File: config.mk
export PLATFORM = ihp-sg13g2
export DESIGN_NAME = prog_wave_gen
export DESIGN_NICKNAME = d
export VERILOG_FILES = /design/src/rtl/prog_wave_gen_pkg.sv /design/src/rtl/wave_down_cnt.sv /design/src/rtl/prog_wave_gen.sv
export SDC_FILE = /design/constraint.sdc
export NUM_CORES = 1
export LEC_CHECK = 0
export BUFFER_PORTS_ARGS = -buffer_cell sg13g2_buf_2
export CAP_MARGIN = 20
export CORE_MARGIN = 17
export CORE_UTILIZATION = 59
export DETAILED_ROUTE_END_ITERATION = 12
export PLACE_DENSITY = 0.87
export SLEW_MARGIN = 20
export SYNTH_ARGS = -nofsm -noshare
export SYNTH_HDL_FRONTEND = slang
export SYNTH_SLANG_ARGS = --single-unit
File: constraint.sdc
create_clock -name clk -period 1.35 [get_ports clk]
set_input_delay 0.135 -clock clk [delete_from_list [all_inputs] [get_ports clk]]
set_output_delay 0.135 -clock clk [all_outputs]
set_load 0.02 [all_outputs]
File: src/rtl/prog_wave_gen_pkg.sv
// Shared types and mode encodings for the programmable waveform generator.
package prog_wave_gen_pkg;

  typedef enum logic [1:0] {
    IDLE = 2'd0,
    HIGH = 2'd1,
    LOW  = 2'd2
  } state_t;

  localparam logic [1:0] MODE_TOGGLE  = 2'b00;
  localparam logic [1:0] MODE_PWM     = 2'b01;
  localparam logic [1:0] MODE_ONESHOT = 2'b10;
  localparam logic [1:0] MODE_BURST   = 2'b11;

endpackage

File: src/rtl/wave_down_cnt.sv
// Loadable down-counter that saturates at zero; load has priority over decrement.
module wave_down_cnt #(
  parameter int W = 8
) (
  input  logic         clk,
  input  logic         rst,
  input  logic         i_load,
  input  logic [W-1:0] i_load_val,
  input  logic         i_dec,
  output logic         o_zero
);

  logic [W-1:0] r_cnt;

  // NOTE: sequential state uses non-blocking assignments so every flop samples pre-edge values.
  always_ff @(posedge clk or negedge rst) begin
    if (!rst) begin
      r_cnt <= '0;
    end else if (i_load) begin
      r_cnt <= i_load_val;
    end else if (i_dec && (r_cnt != '0)) begin
      r_cnt <= r_cnt - W'(1);
    end
  end

  assign o_zero = (r_cnt == '0);

endmodule

File: src/rtl/prog_wave_gen.sv
// Programmable waveform generator: toggle, PWM, one-shot and counted burst on a
// single registered output, with start/stop/enable control and busy/done status.
module prog_wave_gen
  import prog_wave_gen_pkg::*;
#(
  parameter int CNT_W   = 8,
  parameter int BURST_W = 4
) (
  input  logic               clk,
  input  logic               rst,
  input  logic               en,
  input  logic               start,
  input  logic               stop,
  input  logic [1:0]         mode,
  input  logic [CNT_W-1:0]   high_len,
  input  logic [CNT_W-1:0]   low_len,
  input  logic [BURST_W-1:0] burst_n,
  output logic               y,
  output logic               busy,
  output logic               done
);

  function automatic logic [CNT_W-1:0] eff_len(input logic [CNT_W-1:0] len,
                                               input logic force_one);
    return (force_one || (len == '0)) ? CNT_W'(1) : len;
  endfunction

  state_t           r_state;
  logic [1:0]       r_mode;
  logic [CNT_W-1:0] r_hl;
  logic [CNT_W-1:0] r_ll;
  logic             r_done;

  state_t           w_state_nxt;
  logic             w_done_nxt;
  logic             w_start_acc;
  logic             w_shadow_ld;
  logic             w_ph_load;
  logic             w_ph_dec;
  logic [CNT_W-1:0] w_ph_val;
  logic             w_ph_zero;
  logic             w_bc_load;
  logic             w_bc_dec;
  logic             w_bc_zero;
  logic             w_force_one;
  logic [CNT_W-1:0] w_new_hl;
  logic [CNT_W-1:0] w_new_ll;

  // Lengths come from the live inputs both at start and at a toggle/PWM period boundary.
  assign w_force_one = (((r_state == IDLE) ? mode : r_mode) == MODE_TOGGLE);
  assign w_new_hl    = eff_len(high_len, w_force_one);
  assign w_new_ll    = eff_len(low_len, w_force_one);

  // NOTE: every always_comb output gets a default first so no path can infer a latch.
  always_comb begin
    w_state_nxt = r_state;
    w_done_nxt  = 1'b0;
    w_start_acc = 1'b0;
    w_shadow_ld = 1'b0;
    w_ph_load   = 1'b0;
    w_ph_dec    = 1'b0;
    w_ph_val    = '0;
    w_bc_load   = 1'b0;
    w_bc_dec    = 1'b0;
    if (stop) begin
      w_state_nxt = IDLE;
    end else if (en) begin
      unique case (r_state)
        IDLE: begin
          if (start) begin
            w_start_acc = 1'b1;
            w_shadow_ld = 1'b1;
            if ((mode == MODE_BURST) && (burst_n == '0)) begin
              w_done_nxt = 1'b1;
            end else begin
              w_state_nxt = HIGH;
              w_ph_load   = 1'b1;
              w_ph_val    = w_new_hl - CNT_W'(1);
              // Burst counter holds pulses remaining after the current one.
              w_bc_load   = 1'b1;
            end
          end
        end
        HIGH: begin
          if (!w_ph_zero) begin
            w_ph_dec = 1'b1;
          end else if (r_mode == MODE_ONESHOT) begin
            w_state_nxt = IDLE;
            w_done_nxt  = 1'b1;
          end else begin
            w_state_nxt = LOW;
            w_ph_load   = 1'b1;
            w_ph_val    = r_ll - CNT_W'(1);
          end
        end
        LOW: begin
          if (!w_ph_zero) begin
            w_ph_dec = 1'b1;
          end else if (r_mode == MODE_BURST) begin
            if (w_bc_zero) begin
              w_state_nxt = IDLE;
              w_done_nxt  = 1'b1;
            end else begin
              w_state_nxt = HIGH;
              w_bc_dec    = 1'b1;
              w_ph_load   = 1'b1;
              w_ph_val    = r_hl - CNT_W'(1);
            end
          end else if (r_mode == MODE_ONESHOT) begin
            w_state_nxt = IDLE;
          end else begin
            w_state_nxt = HIGH;
            w_shadow_ld = 1'b1;
            w_ph_load   = 1'b1;
            w_ph_val    = w_new_hl - CNT_W'(1);
          end
        end
        default: w_state_nxt = IDLE;
      endcase
    end
  end

  always_ff @(posedge clk or negedge rst) begin
    if (!rst) begin
      r_state <= IDLE;
      r_mode  <= MODE_TOGGLE;
      r_hl    <= '0;
      r_ll    <= '0;
      r_done  <= 1'b0;
    end else begin
      r_state <= w_state_nxt;
      r_done  <= w_done_nxt;
      if (w_start_acc) r_mode <= mode;
      if (w_shadow_ld) begin
        r_hl <= w_new_hl;
        r_ll <= w_new_ll;
      end
    end
  end

  wave_down_cnt #(.W(CNT_W)) u_phase_cnt (
    .clk        (clk),
    .rst        (rst),
    .i_load     (w_ph_load),
    .i_load_val (w_ph_val),
    .i_dec      (w_ph_dec),
    .o_zero     (w_ph_zero)
  );

  wave_down_cnt #(.W(BURST_W)) u_burst_cnt (
    .clk        (clk),
    .rst        (rst),
    .i_load     (w_bc_load),
    .i_load_val (burst_n - BURST_W'(1)),
    .i_dec      (w_bc_dec),
    .o_zero     (w_bc_zero)
  );

  assign y    = (r_state == HIGH);
  assign busy = (r_state != IDLE);
  assign done = r_done;

endmodule

File: ihp-sg13g2_excerpts/config.mk
# Excerpt of ihp-sg13g2/config.mk
# A value set with ?= is a default, which the design's own settings replace.
export DONT_USE_CELLS += \
sg13g2_lgcp_1 \
sg13g2_sighold \
sg13g2_slgcp_1 \
sg13g2_dfrbp_2
export MIN_ROUTING_LAYER    ?= Metal2
export MAX_ROUTING_LAYER    ?= Metal5
File: ihp-sg13g2_excerpts/tech.lef
# Excerpt of ihp-sg13g2/lef/sg13g2_tech.lef
LAYER Metal2
  TYPE ROUTING ;
  DIRECTION VERTICAL ;
  PITCH 0.48 ;
  WIDTH 0.20 ;
END Metal2
LAYER Metal3
  TYPE ROUTING ;
  DIRECTION HORIZONTAL ;
  PITCH 0.42 ;
  WIDTH 0.20 ;
END Metal3
LAYER Metal4
  TYPE ROUTING ;
  DIRECTION VERTICAL ;
  PITCH 0.48 ;
  WIDTH 0.20 ;
END Metal4
LAYER Metal5
  TYPE ROUTING ;
  DIRECTION HORIZONTAL ;
  PITCH 0.42 ;
  WIDTH 0.20 ;
END Metal5
# Excerpt of ihp-sg13g2/lef/sg13g2_stdcell.lef
SITE CoreSite
  CLASS CORE ;
  SIZE 0.48 BY 3.78 ;
END CoreSite
File: ihp-sg13g2_excerpts/setRC.tcl
# Excerpt of ihp-sg13g2/setRC.tcl
# Resistance in kohm and capacitance in pF, per um of wire. Final timing uses extracted values instead.
set_layer_rc -layer Metal2 -resistance 2.53519E-03 -capacitance 1.69121E-04
set_layer_rc -layer Metal3 -resistance 1.54329E-03 -capacitance 1.82832E-04
set_layer_rc -layer Metal4 -resistance 6.31424E-04 -capacitance 1.66454E-04
set_layer_rc -layer Metal5 -resistance 6.84051E-04 -capacitance 8.57431E-05
set_wire_rc -signal -resistance 2.07259E-03 -capacitance 1.73072E-04
set_wire_rc -clock -resistance 2.48603E-03 -capacitance 1.44812E-04
File: ihp-sg13g2_excerpts/cells.lib
/* An excerpt, not the whole library; the values are those that the flow read. It holds, for a
   selection of cell families, the type with the most instances after synthesis of run 1. Some cells
   of the worst setup path after synthesis of run 1 are included. Some of that path's arcs have
   their delay table, in full. The other tables are samples, cut to their first index points.
   Everything else is left out. */
/* ihp-sg13g2/lib/sg13g2_stdcell_typ_1p20V_25C.lib */
library (sg13g2_stdcell_typ_1p20V_25C) {
  delay_model : table_lookup;
  capacitive_load_unit (1,pf);
  leakage_power_unit : "1pW";
  time_unit : "1ns";
  voltage_unit : "1V";
  input_threshold_pct_fall : 50;
  input_threshold_pct_rise : 50;
  nom_temperature : 25;
  nom_voltage : 1.2;
  output_threshold_pct_fall : 50;
  output_threshold_pct_rise : 50;
  slew_lower_threshold_pct_fall : 20;
  slew_lower_threshold_pct_rise : 20;
  slew_upper_threshold_pct_fall : 80;
  slew_upper_threshold_pct_rise : 80;
  operating_conditions (sg13g2_stdcell_typ_1p20V_25C) {
    process : 1;
    temperature : 25;
    voltage : 1.2;
  }
  lu_table_template (TIMING_DELAY_7x7ds1) {
    variable_1 : input_net_transition;
    variable_2 : total_output_net_capacitance;
  }
  power_lut_template (passive_POWER_7x1ds1) {
    variable_1 : input_transition_time;
  }
  cell (sg13g2_and2_1) {
    area : 9.072;
    pin (X) {
      direction : "output";
      function : "(A*B)";
      timing () {
        related_pin : "A";
        timing_sense : positive_unate;
        timing_type : combinational;
        cell_rise (TIMING_DELAY_7x7ds1) {
          index_1 ("0.0186, 0.0966, 0.174, 0.3294, 0.6408, 1.263, 2.5074");
          index_2 ("0.001, 0.0234, 0.039, 0.0648, 0.108, 0.18, 0.3");
          values ( \
            "0.0662975, 0.135082, 0.178785, 0.250414, 0.370133, 0.569514, 0.901405", \
            "0.0984872, 0.168245, 0.211872, 0.283658, 0.403311, 0.603293, 0.934841", \
            "0.119611, 0.190195, 0.234048, 0.305842, 0.425474, 0.624939, 0.957404", \
            "0.149466, 0.222967, 0.266575, 0.337999, 0.457728, 0.657588, 0.989787", \
            "0.189275, 0.270038, 0.31354, 0.384691, 0.503639, 0.703789, 1.03538", \
            "0.24278, 0.336912, 0.380839, 0.4522, 0.570777, 0.769751, 1.10164", \
            "0.314294, 0.430414, 0.478318, 0.550556, 0.670703, 0.870141, 1.2022" \
          );
        }
      }
    }
    pin (A) {
      direction : "input";
      capacitance : 0.00254256;
      rise_capacitance : 0.00254437;
      fall_capacitance : 0.00254074;
    }
    pin (B) {
      direction : "input";
      capacitance : 0.00253612;
      rise_capacitance : 0.0025895;
      fall_capacitance : 0.00248274;
    }
  }
  cell (sg13g2_buf_2) {
    area : 9.072;
    pin (X) {
      direction : "output";
      function : "A";
      timing () {
        related_pin : "A";
        timing_sense : positive_unate;
        timing_type : combinational;
        cell_fall (TIMING_DELAY_7x7ds1) {
          index_1 ("0.0186, 0.0966, 0.174, 0.3294, 0.6408, 1.263, 2.5074");
          index_2 ("0.001, 0.0468, 0.078, 0.1296, 0.216, 0.36, 0.6");
          values ( \
            "0.0610477, 0.122568, 0.157706, 0.215185, 0.311077, 0.470558, 0.736255", \
            "0.0973287, 0.160149, 0.195372, 0.252816, 0.348678, 0.508213, 0.773823", \
            "0.121182, 0.185907, 0.221283, 0.278717, 0.374545, 0.533945, 0.799671", \
            "0.154834, 0.224317, 0.259635, 0.317004, 0.4127, 0.572011, 0.837483", \
            "0.200369, 0.278554, 0.314848, 0.371552, 0.466412, 0.625818, 0.890958", \
            "0.25536, 0.348347, 0.386094, 0.442896, 0.537948, 0.696205, 0.961124", \
            "0.323575, 0.436744, 0.478766, 0.539276, 0.635419, 0.794093, 1.05872" \
          );
        }
      }
    }
    pin (A) {
      direction : "input";
      capacitance : 0.00261926;
      rise_capacitance : 0.002663;
      fall_capacitance : 0.00257552;
    }
  }
  cell (sg13g2_dfrbpq_1) {
    area : 48.9888;
    cell_leakage_power : 510.516;
    pin (Q) {
      direction : "output";
      function : "IQ";
    }
    pin (CLK) {
      direction : "input";
      capacitance : 0.00276968;
      rise_capacitance : 0.00296935;
      fall_capacitance : 0.00253673;
      internal_power () {
        rise_power (passive_POWER_7x1ds1) {
          index_1 ("0.0186, 0.0966");
          values ( \
            "0.0110468, 0.0106605" \
          );
        }
      }
    }
    pin (D) {
      direction : "input";
      capacitance : 0.00141962;
      rise_capacitance : 0.00140953;
      fall_capacitance : 0.00142972;
    }
    pin (RESET_B) {
      direction : "input";
      capacitance : 0.00508666;
      rise_capacitance : 0.00509659;
      fall_capacitance : 0.00507838;
    }
    ff (IQ,IQN) {
      clear : "RESET_B'";
      clocked_on : "CLK";
      next_state : "D";
    }
  }
  cell (sg13g2_inv_1) {
    area : 5.4432;
    cell_leakage_power : 63.0032;
    pin (Y) {
      direction : "output";
      function : "!(A)";
    }
    pin (A) {
      direction : "input";
      capacitance : 0.00286745;
      rise_capacitance : 0.0029192;
      fall_capacitance : 0.00281571;
    }
  }
  cell (sg13g2_nand2_1) {
    area : 7.2576;
    cell_leakage_power : 81.2456;
    pin (Y) {
      direction : "output";
      function : "!(A*B)";
    }
    pin (A) {
      direction : "input";
      capacitance : 0.00288593;
      rise_capacitance : 0.00292764;
      fall_capacitance : 0.00284422;
    }
    pin (B) {
      direction : "input";
      capacitance : 0.00297812;
      rise_capacitance : 0.00309603;
      fall_capacitance : 0.0028602;
    }
  }
  cell (sg13g2_nor3_1) {
    area : 9.072;
    cell_leakage_power : 95.0841;
    pin (Y) {
      direction : "output";
      function : "!(A+B+C)";
    }
    pin (A) {
      direction : "input";
      capacitance : 0.00301098;
      rise_capacitance : 0.00297013;
      fall_capacitance : 0.00305182;
    }
    pin (B) {
      direction : "input";
      capacitance : 0.00302226;
      rise_capacitance : 0.00301265;
      fall_capacitance : 0.00303188;
    }
    pin (C) {
      direction : "input";
      capacitance : 0.00289876;
      rise_capacitance : 0.00297618;
      fall_capacitance : 0.00282134;
    }
  }
  cell (sg13g2_nor4_2) {
    area : 21.7728;
    pin (Y) {
      direction : "output";
      function : "!(A+B+C+D)";
      timing () {
        related_pin : "A";
        timing_sense : negative_unate;
        timing_type : combinational;
        cell_rise (TIMING_DELAY_7x7ds1) {
          index_1 ("0.0186, 0.0966, 0.174, 0.3294, 0.6408, 1.263, 2.5074");
          index_2 ("0.001, 0.0468, 0.078, 0.1296, 0.216, 0.36, 0.6");
          values ( \
            "0.111204, 0.386114, 0.570494, 0.875226, 1.38517, 2.23498, 3.65122", \
            "0.13666, 0.41212, 0.597162, 0.9026, 1.41326, 2.26325, 3.67965", \
            "0.153314, 0.431654, 0.616906, 0.92241, 1.43355, 2.28362, 3.69974", \
            "0.175937, 0.465974, 0.651832, 0.95763, 1.47227, 2.31937, 3.73643", \
            "0.202236, 0.523651, 0.715443, 1.02435, 1.53574, 2.3867, 3.80406", \
            "0.226634, 0.61119, 0.819002, 1.14323, 1.66535, 2.51877, 3.93516", \
            "0.251214, 0.738489, 0.981652, 1.3404, 1.89618, 2.77534, 4.20275" \
          );
        }
      }
    }
    pin (A) {
      direction : "input";
      capacitance : 0.00575888;
      rise_capacitance : 0.00569235;
      fall_capacitance : 0.0058254;
    }
    pin (B) {
      direction : "input";
      capacitance : 0.00571716;
      rise_capacitance : 0.00569981;
      fall_capacitance : 0.0057345;
    }
    pin (C) {
      direction : "input";
      capacitance : 0.00567206;
      rise_capacitance : 0.00570015;
      fall_capacitance : 0.00564397;
    }
    pin (D) {
      direction : "input";
      capacitance : 0.00553397;
      rise_capacitance : 0.00571868;
      fall_capacitance : 0.00534926;
    }
  }
  cell (sg13g2_o21ai_1) {
    area : 9.072;
    cell_leakage_power : 126.64;
    pin (Y) {
      direction : "output";
      function : "!((A1+A2)*B1)";
    }
    pin (A1) {
      direction : "input";
      capacitance : 0.00337155;
      rise_capacitance : 0.00346418;
      fall_capacitance : 0.00327892;
    }
    pin (A2) {
      direction : "input";
      capacitance : 0.0033406;
      rise_capacitance : 0.00352754;
      fall_capacitance : 0.00315366;
    }
    pin (B1) {
      direction : "input";
      capacitance : 0.00320963;
      rise_capacitance : 0.00329962;
      fall_capacitance : 0.00311964;
    }
  }
}
The excerpt's cells in the synthesized netlist of run 1:

Instances and area
* o21ai_1: number 43, area 390.1 um2
* nand2_1: number 36, area 261.3 um2
* dfrbpq_1: number 33, area 1616.6 um2
* nor3_1: number 20, area 181.4 um2
* inv_1: number 17, area 92.5 um2
* and2_1: number 10, area 90.7 um2
* nor4_2: number 5, area 108.9 um2
* buf_2: number 5, area 45.4 um2
* other types (26): number 132, area 1473.0 um2
* all cells: number 301, area 4259.9 um2

Slew, load and delay along the worst setup path after synthesis of run 1:

No wires, ideal clock.

* path type: flip-flop to flip-flop
* launch clock arrival: 0.0000 ns

Arcs
* dfrbpq_1: timing arc CLK->Q, edge in and out rise->fall, slew at the input 0.0000 ns, fanout 6, output load 0.0230 pF, cell delay 0.1990 ns
* nor4_2: timing arc A->Y, edge in and out fall->rise, slew at the input 0.0774 ns, fanout 3, output load 0.0086 pF, cell delay 0.1760 ns
* and2_1: timing arc A->X, edge in and out rise->rise, slew at the input 0.1374 ns, fanout 6, output load 0.0179 pF, cell delay 0.1625 ns
* a22oi_1: timing arc B1->Y, edge in and out rise->fall, slew at the input 0.0858 ns, fanout 1, output load 0.0026 pF, cell delay 0.0688 ns
* buf_2: timing arc A->X, edge in and out fall->fall, slew at the input 0.0526 ns, fanout 8, output load 0.0286 pF, cell delay 0.1144 ns
* nor4_2: timing arc C->Y, edge in and out fall->rise, slew at the input 0.0564 ns, fanout 2, output load 0.0060 pF, cell delay 0.1331 ns
* nor2_1: timing arc A->Y, edge in and out rise->fall, slew at the input 0.1153 ns, fanout 1, output load 0.0030 pF, cell delay 0.0618 ns
* a221oi_1: timing arc B2->Y, edge in and out fall->rise, slew at the input 0.0386 ns, fanout 1, output load 0.0014 pF, cell delay 0.1184 ns

* data arrival time: 1.0339 ns
* required time: 1.2119 ns
* slack: 0.1780 ns

==> results of run 1 <==
==> layout make-up <==
cell class                      count  area [sq um]  share of cell area, %
Multi-Input combinational cell    242          2510                   50.1
Sequential cell                    33          1620                   32.4
Timing Repair Buffer               74           617                   12.3
Clock buffer                        9           131                   2.61
Inverter                           17          92.5                   1.85
Clock inverter                      7          38.1                  0.761
==> timing repair <==
item	in CTS	in global routing
endpoints found under the hold margin	0	0
pin swaps	0	7
cloned	0	0
gates resized for setup	2	13
setup buffers	0	8
endpoints found under the setup margin	4	26
==> logic make-up after synthesis <==
family                 synth area share (%)
AND/OR/NAND/NOR                        33.8
XOR/XNOR                               5.11
AO/OA/AOI/OAI                          17.2
buffers and inverters                  4.30
flip-flops                             37.9
multiplexers                           1.70
==> cell usage after synthesis (all sizes together) <==
library cell  instances
o21ai                43
nand2                37
dfrbpq               33
nor3                 22
inv                  17
nand3                14
nor2                 14
nor4                 13
a21oi                12
nand2b               12
and2                 10
buf                   9
xor2                  9
a22oi                 8
nor2b                 8
nand4                 7
a21o                  6
xnor2                 6
a221oi                4
mux2                  4
or4                   4
nand3b                3
or2                   3
or3                   2
and3                  1
==> worst max-delay path by stage <==
| stage | cells past startpoint | endpoint | from | slack (ns) |
|---|---|---|---|---|
| after global placement | 8 | u_phase_cnt.r_cnt[0]$_DFFE_PN0P_ | u_phase_cnt.r_cnt[2]$_DFFE_PN0P_ | 0.05 |
| after CTS | 7 | r_hl[4]$_DFFE_PN0P_ | u_phase_cnt.r_cnt[2]$_DFFE_PN0P_ | 0.003 |
| after floorplan | 7 | u_phase_cnt.r_cnt[4]$_DFFE_PN0P_ | u_phase_cnt.r_cnt[1]$_DFFE_PN0P_ | 0.18 |
| after detailed placement | 8 | u_phase_cnt.r_cnt[0]$_DFFE_PN0P_ | u_phase_cnt.r_cnt[2]$_DFFE_PN0P_ | -0.04 |
| final | 8 | u_phase_cnt.r_cnt[6]$_DFFE_PN0P_ | u_phase_cnt.r_cnt[7]$_DFFE_PN0P_ | 0.06 |
| after global routing | 8 | u_phase_cnt.r_cnt[6]$_DFFE_PN0P_ | u_phase_cnt.r_cnt[4]$_DFFE_PN0P_ | -0.02 |
==> registers in the layout (all words and copies together) (netlist names) <==
register / cells
r_ll: 8
r_state: 2
r_mode: 2
u_phase_cnt.r_cnt: 8
r_hl: 8
u_burst_cnt.r_cnt: 4
done: 1
==> critical path, stage by stage (launching register included) <==
cell and delay, ns:
dfrbpq_1 0.21, nor4_2 0.18, and2_2 0.16, buf_1 0.10, and2_1 0.12, a21oi_2 0.09
buf_1 0.12, a22oi_1 0.09, a22oi_1 0.08
==> per-layer routing <==
layer / routed length (um) / vias to the layer above / global-route usage [%]
Metal4: 270 / 3 / 0
Metal5: 28 / - / 0
Metal2: 4500 / 1118 / 22.6
Metal1: - / 1259 / -
Metal3: 3770 / 76 / 13.0
==> per-stage QoR <==
| stage | utilization (%) | cells | total power, W | setup TNS (ns) |
|---|---|---|---|---|
| after floorplan | - | 301 | 0.00215 | 0 |
| after global placement | 70.3 | 358 | 0.00235 | 0 |
| after detailed placement | 70.3 | 358 | 0.00238 | -0.0923 |
| after CTS | 72.9 | 374 | 0.00288 | 0 |
| after global routing | 74.7 | 382 | 0.00306 | -0.0260 |
| final | 74.7 | 382 | 0.00292 | 0 |
==> where the power goes <==
part           switching, W  total, W  internal [W]
sequential         0.000154   0.00174       0.00158
combinational      0.000373  0.000674      0.000301
clock              0.000246  0.000506      0.000259
total              0.000774   0.00292       0.00214
==> metrics, run 1 <==
power density of the placed cells 583 nW/um^2; Die ar. 14200 sq um; TritonCTS clock tree built; final-report hold violation count 0; number of library cell types mapped by synthesis 34; fraction of layout cells with a size suffix above 1 19.4%; setup slack on the worst flop-to-flop path 0.06 ns; largest net degree at the start of global routing 9; number of buffers inserted by port buffering 29; Tightest Pin Transition 0.222 ns; length of the first detailed-routing pass in iterations 4; minimum clock period 1.29 ns; number of hold-repair buffers added at the cts stage 0; Min-Delay Startpoint stop; final hold slack 0.0600 ns; maximum buffer depth of the clock tree 2; via total after detailed routing 2456; Area growth syn-to-layout 17.5%; Setup WS pre-CTS -0.0392 ns; cell area after layout 5010 sq um; number of cells on the worst hold path 2; commonest cells after routing, fill and taps aside 43 x o21ai_1, 36 x buf_2, 36 x buf_1; average routed wire per standard cell 22.4 um; worst reg2reg startpoint u_phase_cnt.r_cnt[7]$_DFFE_PN0P_; result of the run finished, final reports clean; startpoint-to-endpoint class of the critical path flop to flop; Crit path required time 1.45 ns; synth top area cells dfrbpq_1 38%, o21ai_1 9.2%, nand2_1 6.1%; number of core rows 21; path class of the lowest-slack min-delay path input port to flop; post-layout net count 404; clock-pin slew reported for the worst setup and hold paths after clock tree synthesis 0.04 ns; detailed-placement wirelength estimate 6.73 mm; Final Slew Violations 0; worst setup skew after layout 0.00792 ns; detailed-route DRC error count 0; count of boundary I/O pins 30; Setup crit end kind flop; number of DRC violations after detailed-routing iteration 0 147; largest fanout on the critical path 4; fill cell total of the finished layout 313; Taps Inserted 0; number of vias per cell 6.43; core area 6710 sq um; remaining global-route overflow 0; max-cap violations 0; via count of the first global-routing pass 2353; post-detailed-routing wire length 8.57 mm; worst endpoint data arrival time 1.39 ns; clock sinks 33; highest clock rate 777 MHz; average size of a mapped cell 14.2 sq um; Max-slew headroom 91.1%; Worst Slack Setup Final 0.0622 ns; Post-Syn Instances 301; cell taking the most area after synthesis dfrbpq_1; width of the chip 119 um; cts bufs inserted 9; gpl congestion 0.507; Clk Tree Root Cell buf_4; pins over their fanout limit 0; antenna violations before repair 0; number of levels in the clock H-tree 3; most common library cell in the layout ignoring fill and taps o21ai_1; global-route wire length before repair 13.9 mm; destination of the worst register-to-register timing path u_phase_cnt.r_cnt[6]$_DFFE_PN0P_; area of the mapped netlist 4260 sq um; share of the clock period used by the worst path after layout 95.4%; static leakage power 134 nW; Critical Path Source Type flop; global routing usage summed across all routing layers 8.60%; VDD IR max 14700 uV; Finish-stage setup viols 0; number of diodes 0; Initial Util 63.5%; fraction of the yosys area taken by sequential cells 37.9%; r2r worst-path depth 8; end point of the most critical hold path r_state[0]$_DFFE_PN0P_; number of nets produced by synthesis 328; clock insertion delay at the later pin of the skew report 0.22 ns; instance area after placement 4720 sq um; number of synthesized register bits 33; post-route antenna net violation count 0; Syn. warnings 1; height of the die 119 um; share of the synthesized area in the top cell type 37.9%
No activity file was read; power rests on OpenSTA's default activity.
==> run 2: changes to the inputs <==
--- a/config.mk
+++ b/config.mk
@@ -8,9 +8,10 @@
 export BUFFER_PORTS_ARGS = -buffer_cell sg13g2_buf_2
 export CAP_MARGIN = 20
 export CORE_MARGIN = 17
-export CORE_UTILIZATION = 59
+export CORE_UTILIZATION = 60
+export CTS_BUF_LIST = sg13g2_buf_4
 export DETAILED_ROUTE_END_ITERATION = 12
-export PLACE_DENSITY = 0.87
+export PLACE_DENSITY = 0.88
 export SLEW_MARGIN = 20
 export SYNTH_ARGS = -nofsm -noshare
 export SYNTH_HDL_FRONTEND = slang
==> metrics, run 2 (same netlist as run 1, synthesis figures left out) <==
path class of the lowest-slack min-delay path input port to flop; net switching component of the power 0.000774 W (about the same); r2r worst-path depth 8 (unchanged); destination of the worst register-to-register timing path u_phase_cnt.r_cnt[1]$_DFFE_PN0P_; core area 6630 sq um (-1.1%); CP max-delay cell dfrbpq_2; result of the run finished, final reports clean; most used routing layer Metal2; global-route wire length before repair 13.7 mm (-1.2%); gpl congestion 0.508 (+0.22%); Net Sw Frac 26.4% (-0.083 points); maximum buffer depth of the clock tree 2 (unchanged); Die ar. 14000 sq um (-1.2%); Taps Inserted 0 (unchanged); Metal3 wire length 3.65 mm (-3.0%); post-layout net count 400 (-0.99%); number of DRC violations after detailed-routing iteration 0 188 (+28%); power density of the placed cells 588 nW/um^2 (+0.87%); detailed-route DRC error count 0 (unchanged); number of core rows 21 (unchanged); worst reg2reg startpoint u_phase_cnt.r_cnt[0]$_DFFE_PN0P_; remaining global-route overflow 0 (unchanged); average routed wire per standard cell 22.9 um (+2.2%); height of the die 118 um (-0.60%); TritonCTS clock tree built; detailed-placement wirelength estimate 6.84 mm (+1.7%); final cell count without fillers 378 (-1.0%); global routing usage summed across all routing layers 8.76% (+0.16 points); width of the chip 118 um (-0.60%); cell area after layout 4980 sq um (-0.47%); routed length on Metal4 643 um (+140%); count of placed standard cells including taps 355 (-0.84%); Crit path required time 1.45 ns (about the same); Area growth syn-to-layout 17.0%; antenna violations before repair 0 (unchanged); Finish-stage setup viols 0 (unchanged); clock sinks 33 (unchanged); Tightest Pin Transition 0.240 ns (+0.0178 ns); critical path's largest stage delay 0.22 ns (about the same); count of boundary I/O pins 30 (unchanged); Min-Delay Startpoint stop; post-route antenna net violation count 0 (unchanged); part of the power in the clock network 17.3% (about the same); length of the first detailed-routing pass in iterations 4 (unchanged); worst endpoint data arrival time 1.41 ns (+0.02 ns); Internal Pwr Total 0.00216 W (+0.51%); end point of the most critical hold path r_state[0]$_DFFE_PN0P_; Global Route Metal2 Usage 22.7% (+0.080 points); instance area after placement 4700 sq um (-0.23%); leading registers by flop count r_hl x8, r_ll x8, u_phase_cnt.r_cnt x8; Final Slew Violations 0 (unchanged); Metal4 layer usage reported by global route 0.237% (+0.24 points); Max-slew headroom 90.4% (-0.71 points); portion of total power attributed to sequential cells 59.4% (-0.2 points); static leakage power 134 nW (+0.32%); number of hold-repair buffers added at the cts stage 0 (unchanged); final-report hold violation count 0 (unchanged); worst setup skew after layout 0.00507 ns (-0.00285 ns); GRT Metal3 Usage 13.3% (+0.33 points); fraction of layout cells with a size suffix above 1 20.1% (+0.73 points); Clk Tree Root Cell buf_4; routed length on Metal2 4.34 mm (-3.6%); minimum clock period 1.31 ns (+0.0173 ns); startpoint-to-endpoint class of the critical path flop to flop; unrepaired setup endpoints after global routing yes; clock insertion delay at the later pin of the skew report 0.22 ns (about the same); number of levels in the clock H-tree 3 (unchanged); crit-path cells nor4_2 > and2_2 > a22oi_1 > buf_8 > buf_4 > nor3_1 > o21ai_1 > nand4_1; Critical Path Source Type flop; number of diodes 0 (unchanged); via count of the first global-routing pass 2327 (-1.1%); most common library cell in the layout ignoring fill and taps o21ai_1; power share of the combinational group 23.4% (+0.3 points); VDD IR max 7410 uV (-50%); max-cap violations 0 (unchanged); post-detailed-routing wire length 8.67 mm (+1.2%); Initial Util 64.3% (+0.73 points); largest net degree at the start of global routing 9 (unchanged); via total after detailed routing 2461 (+0.20%); pins over their fanout limit 0 (unchanged); Setup crit end kind flop; highest clock rate 766 MHz (-1.3%); clock-pin slew reported for the worst setup and hold paths after clock tree synthesis 0.04 ns (about the same); number of buffers inserted by port buffering 29 (unchanged); number of vias per cell 6.51 (+1.3%); setup slack on the worst flop-to-flop path 0.04 ns (-0.02 ns); largest fanout on the critical path 5 (+1); commonest cells after routing, fill and taps aside 43 x o21ai_1, 35 x nand2_1, 35 x buf_2; number of cells on the worst hold path 2 (unchanged); share of the clock period used by the worst path after layout 96.7% (+1.3 points); cts bufs inserted 9 (unchanged)
-- run 2: changes by cell type in the layout (fill, tap and decap cells not counted), sizes merged --
cell,previous run,this run
buf,83,79
-- run 2: power groups by stage --
stage          logic, W  clock network [W]  registers, W
6_report       0.000684           0.000506       0.00174
4_1_cts        0.000648           0.000520       0.00173
2_1_floorplan  0.000439                  0       0.00171
3_5_place_dp   0.000641                  0       0.00174
3_3_place_gp   0.000614                  0       0.00173
5_1_grt        0.000754           0.000568       0.00176
-- run 2: through the flow --
step / util [%] / worst slack [ns] / hold WS [ns] / TNS (ns) / total power (W)
2_1_floorplan: - / 0.178 / 0.191 / 0 / 0.00215
3_3_place_gp: 71.0 / 0.0538 / 0.284 / 0 / 0.00234
3_5_place_dp: 71.0 / -0.0136 / 0.286 / -0.0136 / 0.00238
4_1_cts: 73.8 / 0.00942 / 0.0425 / 0 / 0.00290
5_1_grt: 75.2 / -0.0220 / 0.0306 / -0.0881 / 0.00308
6_report: 75.2 / 0.0449 / 0.0574 / 0 / 0.00293
-- run 2: what timing repair did --
item,4_1_cts,5_1_grt
pin swaps,0,10
gates resized for setup,1,15
endpoints found under the hold margin,0,0
setup buffers,2,5
endpoints found under the setup margin,2,21
-- run 2: critical path: cells and delay by family (launching register included) --
kind / cells / cell delay (ns)
compound gates: 2 / 0.19
buf+inv: 2 / 0.19
flops: 1 / 0.22
simple gates: 4 / 0.59
-- run 2: metal layers --
layer   up-vias  part of all wire, %
Metal1     1254                    -
Metal2     1079                   50
Metal3      123                   42
Metal4        5                  7.4
Metal5        -                 0.31
-- run 2: layout make-up --
class                      count  area, sq um
clock buffer                   9          131
multi-input combinational    242         2500
sequential                    33         1630
inverter                      17         92.5
timing repair buffer          70          595
fill                         304         1650
clock inverter                 7         38.1
-- run 2: how the worst max path moves through the flow --
stage,startpoint,end,slack [ns],cells past startpoint
after floorplan,u_phase_cnt.r_cnt[1]$_DFFE_PN0P_,u_phase_cnt.r_cnt[4]$_DFFE_PN0P_,0.18,7
after global placement,u_phase_cnt.r_cnt[1]$_DFFE_PN0P_,u_phase_cnt.r_cnt[4]$_DFFE_PN0P_,0.05,7
after detailed placement,u_phase_cnt.r_cnt[1]$_DFFE_PN0P_,u_phase_cnt.r_cnt[3]$_DFFE_PN0P_,-0.01,7
after CTS,u_phase_cnt.r_cnt[1]$_DFFE_PN0P_,u_phase_cnt.r_cnt[3]$_DFFE_PN0P_,0.009,7
after global routing,u_phase_cnt.r_cnt[2]$_DFFE_PN0P_,u_phase_cnt.r_cnt[3]$_DFFE_PN0P_,-0.02,7
final,u_phase_cnt.r_cnt[0]$_DFFE_PN0P_,u_phase_cnt.r_cnt[1]$_DFFE_PN0P_,0.04,8
==> run 3: changes to the inputs <==
--- a/config.mk
+++ b/config.mk
@@ -5,13 +5,14 @@
 export SDC_FILE = /design/constraint.sdc
 export NUM_CORES = 1
 export LEC_CHECK = 0
+export ABC_AREA = 0
 export BUFFER_PORTS_ARGS = -buffer_cell sg13g2_buf_2
 export CAP_MARGIN = 20
 export CORE_MARGIN = 17
 export CORE_UTILIZATION = 60
 export CTS_BUF_LIST = sg13g2_buf_4
 export DETAILED_ROUTE_END_ITERATION = 12
-export PLACE_DENSITY = 0.88
+export PLACE_DENSITY = 0.83
 export SLEW_MARGIN = 20
 export SYNTH_ARGS = -nofsm -noshare
 export SYNTH_HDL_FRONTEND = slang
==> metrics, run 3 (same netlist as run 1, synthesis figures left out) <==
minimum clock period 1.33 ns (+0.0241 ns); worst endpoint data arrival time 1.43 ns (+0.02 ns); average routed wire per standard cell 22.9 um (-0.33%); number of levels in the clock H-tree 3 (unchanged); post-route antenna net violation count 0 (unchanged); clock sinks 33 (unchanged); commonest cells after routing, fill and taps aside 43 x o21ai_1, 34 x nand2_1, 34 x buf_2; result of the run finished, final reports clean; post-layout net count 401 (+0.25%); Final Slew Violations 0 (unchanged); cts bufs inserted 9 (unchanged); startpoint-to-endpoint class of the critical path flop to flop; post-detailed-routing wire length 8.66 mm (about the same); final-report hold violation count 0 (unchanged); number of buffers inserted by port buffering 29 (unchanged); Crit path required time 1.45 ns (about the same); clock insertion delay at the later pin of the skew report 0.23 ns (about the same); most common library cell in the layout ignoring fill and taps o21ai_1; worst setup skew after layout 0.0103 ns (+0.00526 ns); Setup crit end kind flop; highest clock rate 752 MHz (-1.8%); final hold slack 0.0566 ns (-0.000799 ns); VDD IR max 3980 uV (-46%); number of DRC violations after detailed-routing iteration 0 194 (+3.2%); number of diodes 0 (unchanged); Area growth syn-to-layout 19.1%; Finish-stage setup viols 0 (unchanged); static leakage power 128 nW (-4.7%); via total after detailed routing 2398 (-2.6%); Initial Util 64.3% (unchanged); number of vias per cell 6.33 (-2.8%); routed length on Metal2 4.49 mm (+3.3%); max-cap violations 0 (unchanged); width of the chip 118 um (unchanged); detailed-route DRC error count 0 (unchanged); via count of the first global-routing pass 2331 (+0.17%); path class of the lowest-slack min-delay path input port to flop; gpl congestion 0.505 (-0.45%); antenna violations before repair 0 (unchanged); Clk Tree Root Cell buf_4; unrepaired setup endpoints after global routing yes; fraction of layout cells with a size suffix above 1 20.8% (+0.74 points); largest fanout on the critical path 4 (-1); height of the die 118 um (unchanged); length of the first detailed-routing pass in iterations 4 (unchanged); maximum buffer depth of the clock tree 2 (unchanged); Taps Inserted 0 (unchanged); Critical Path Source Type flop; pins over their fanout limit 0 (unchanged); Metal3 wire length 3.72 mm (+1.9%); count of boundary I/O pins 30 (unchanged); first element of the critical path u_phase_cnt.r_cnt[7]$_DFFE_PN0P_; Tightest Pin Transition 0.303 ns (+0.0623 ns); global routing usage summed across all routing layers 8.75% (about the same); power density of the placed cells 583 nW/um^2 (-0.84%); routed length on Metal4 421 um (-35%); overall power 0.00296 W (+0.93%); TritonCTS clock tree built; remaining global-route overflow 0 (unchanged); share of the clock period used by the worst path after layout 98.5% (+1.8 points); worst reg2reg startpoint u_phase_cnt.r_cnt[7]$_DFFE_PN0P_; Min-Delay Startpoint stop; core area 6630 sq um (unchanged); largest net degree at the start of global routing 9 (unchanged); leading registers by flop count r_hl x8, r_ll x8, u_phase_cnt.r_cnt x8; clock-pin slew reported for the worst setup and hold paths after clock tree synthesis 0.05 ns (about the same); Die ar. 14000 sq um (unchanged); number of core rows 21 (unchanged); Max-slew headroom 87.9% (-2.5 points); detailed-placement wirelength estimate 6.66 mm (-2.7%); global-route wire length before repair 13.8 mm (+0.58%); number of hold-repair buffers added at the cts stage 0 (unchanged); top routing layer in use Metal5
## run 3: through the flow
stage                     worst slack [ns]  TNS, ns  std cells  util, %  instance area (sq um)
after global placement              0.0660        0        354     71.2                   4720
after detailed placement           -0.0125  -0.0243        354     71.2                   4720
after global routing               -0.0672   -0.366        379     76.5                   5070
after floorplan                      0.178        0        301        -                   4260
final                               0.0208        0        379     76.5                   5070
after CTS                           0.0162        0        371     73.9                   4900
## run 3: routing by layer
metal   GRT usage (%)  vias to the layer above
Metal2           22.3                     1056
Metal4         0.0678                        3
Metal3           13.7                       85
Metal5              0                        -
Metal1              -                     1254
## run 3: worst paths after layout
kind | slack [ns] | end | cells after the start
hold reg to reg | 0.30 | r_hl[7]$_DFFE_PN0P_ | 2
max in group asynchronous | 0.81 | r_mode[1]$_DFFE_PN0P_ | 3
setup / recovery | 0.02 | u_phase_cnt.r_cnt[6]$_DFFE_PN0P_ | 8
setup reg to reg | 0.02 | u_phase_cnt.r_cnt[6]$_DFFE_PN0P_ | 8
min in group asynchronous | 0.15 | r_hl[2]$_DFFE_PN0P_ | 1
hold / removal | 0.06 | r_state[1]$_DFFE_PN0P_ | 2
## run 3: final cells by class
cell class / count / area, sq um
Multi-Input combinational cell: 242 / 2500
Sequential cell: 33 / 1630
Fill cell: 293 / 1560
Timing Repair Buffer: 71 / 682
Clock buffer: 9 / 131
Inverter: 17 / 92.5
Clock inverter: 7 / 38.1
## run 3: where the power goes
| part | total, W | switching (W) | internal (W) |
|---|---|---|---|
| clock | 0.000505 | 0.000246 | 0.000259 |
| combinational | 0.000707 | 0.000380 | 0.000327 |
| sequential | 0.00174 | 0.000154 | 0.00159 |
| total | 0.00296 | 0.000780 | 0.00218 |
## run 3: worst max-delay path: stages (launching register included)
cell and delay, ns:
dfrbpq_1 0.22, nor4_2 0.22, and2_2 0.17, buf_2 0.10
and2_1 0.11, a21oi_2 0.08, buf_2 0.11, a22oi_1 0.09
a22oi_1 0.10
## run 3: timing repair
action / CTS / global route
setup buffers: 1 / 8
resized for setup: 2 / 18
endpoints found under the setup margin: 10 / 25
pin swaps: 2 / 12
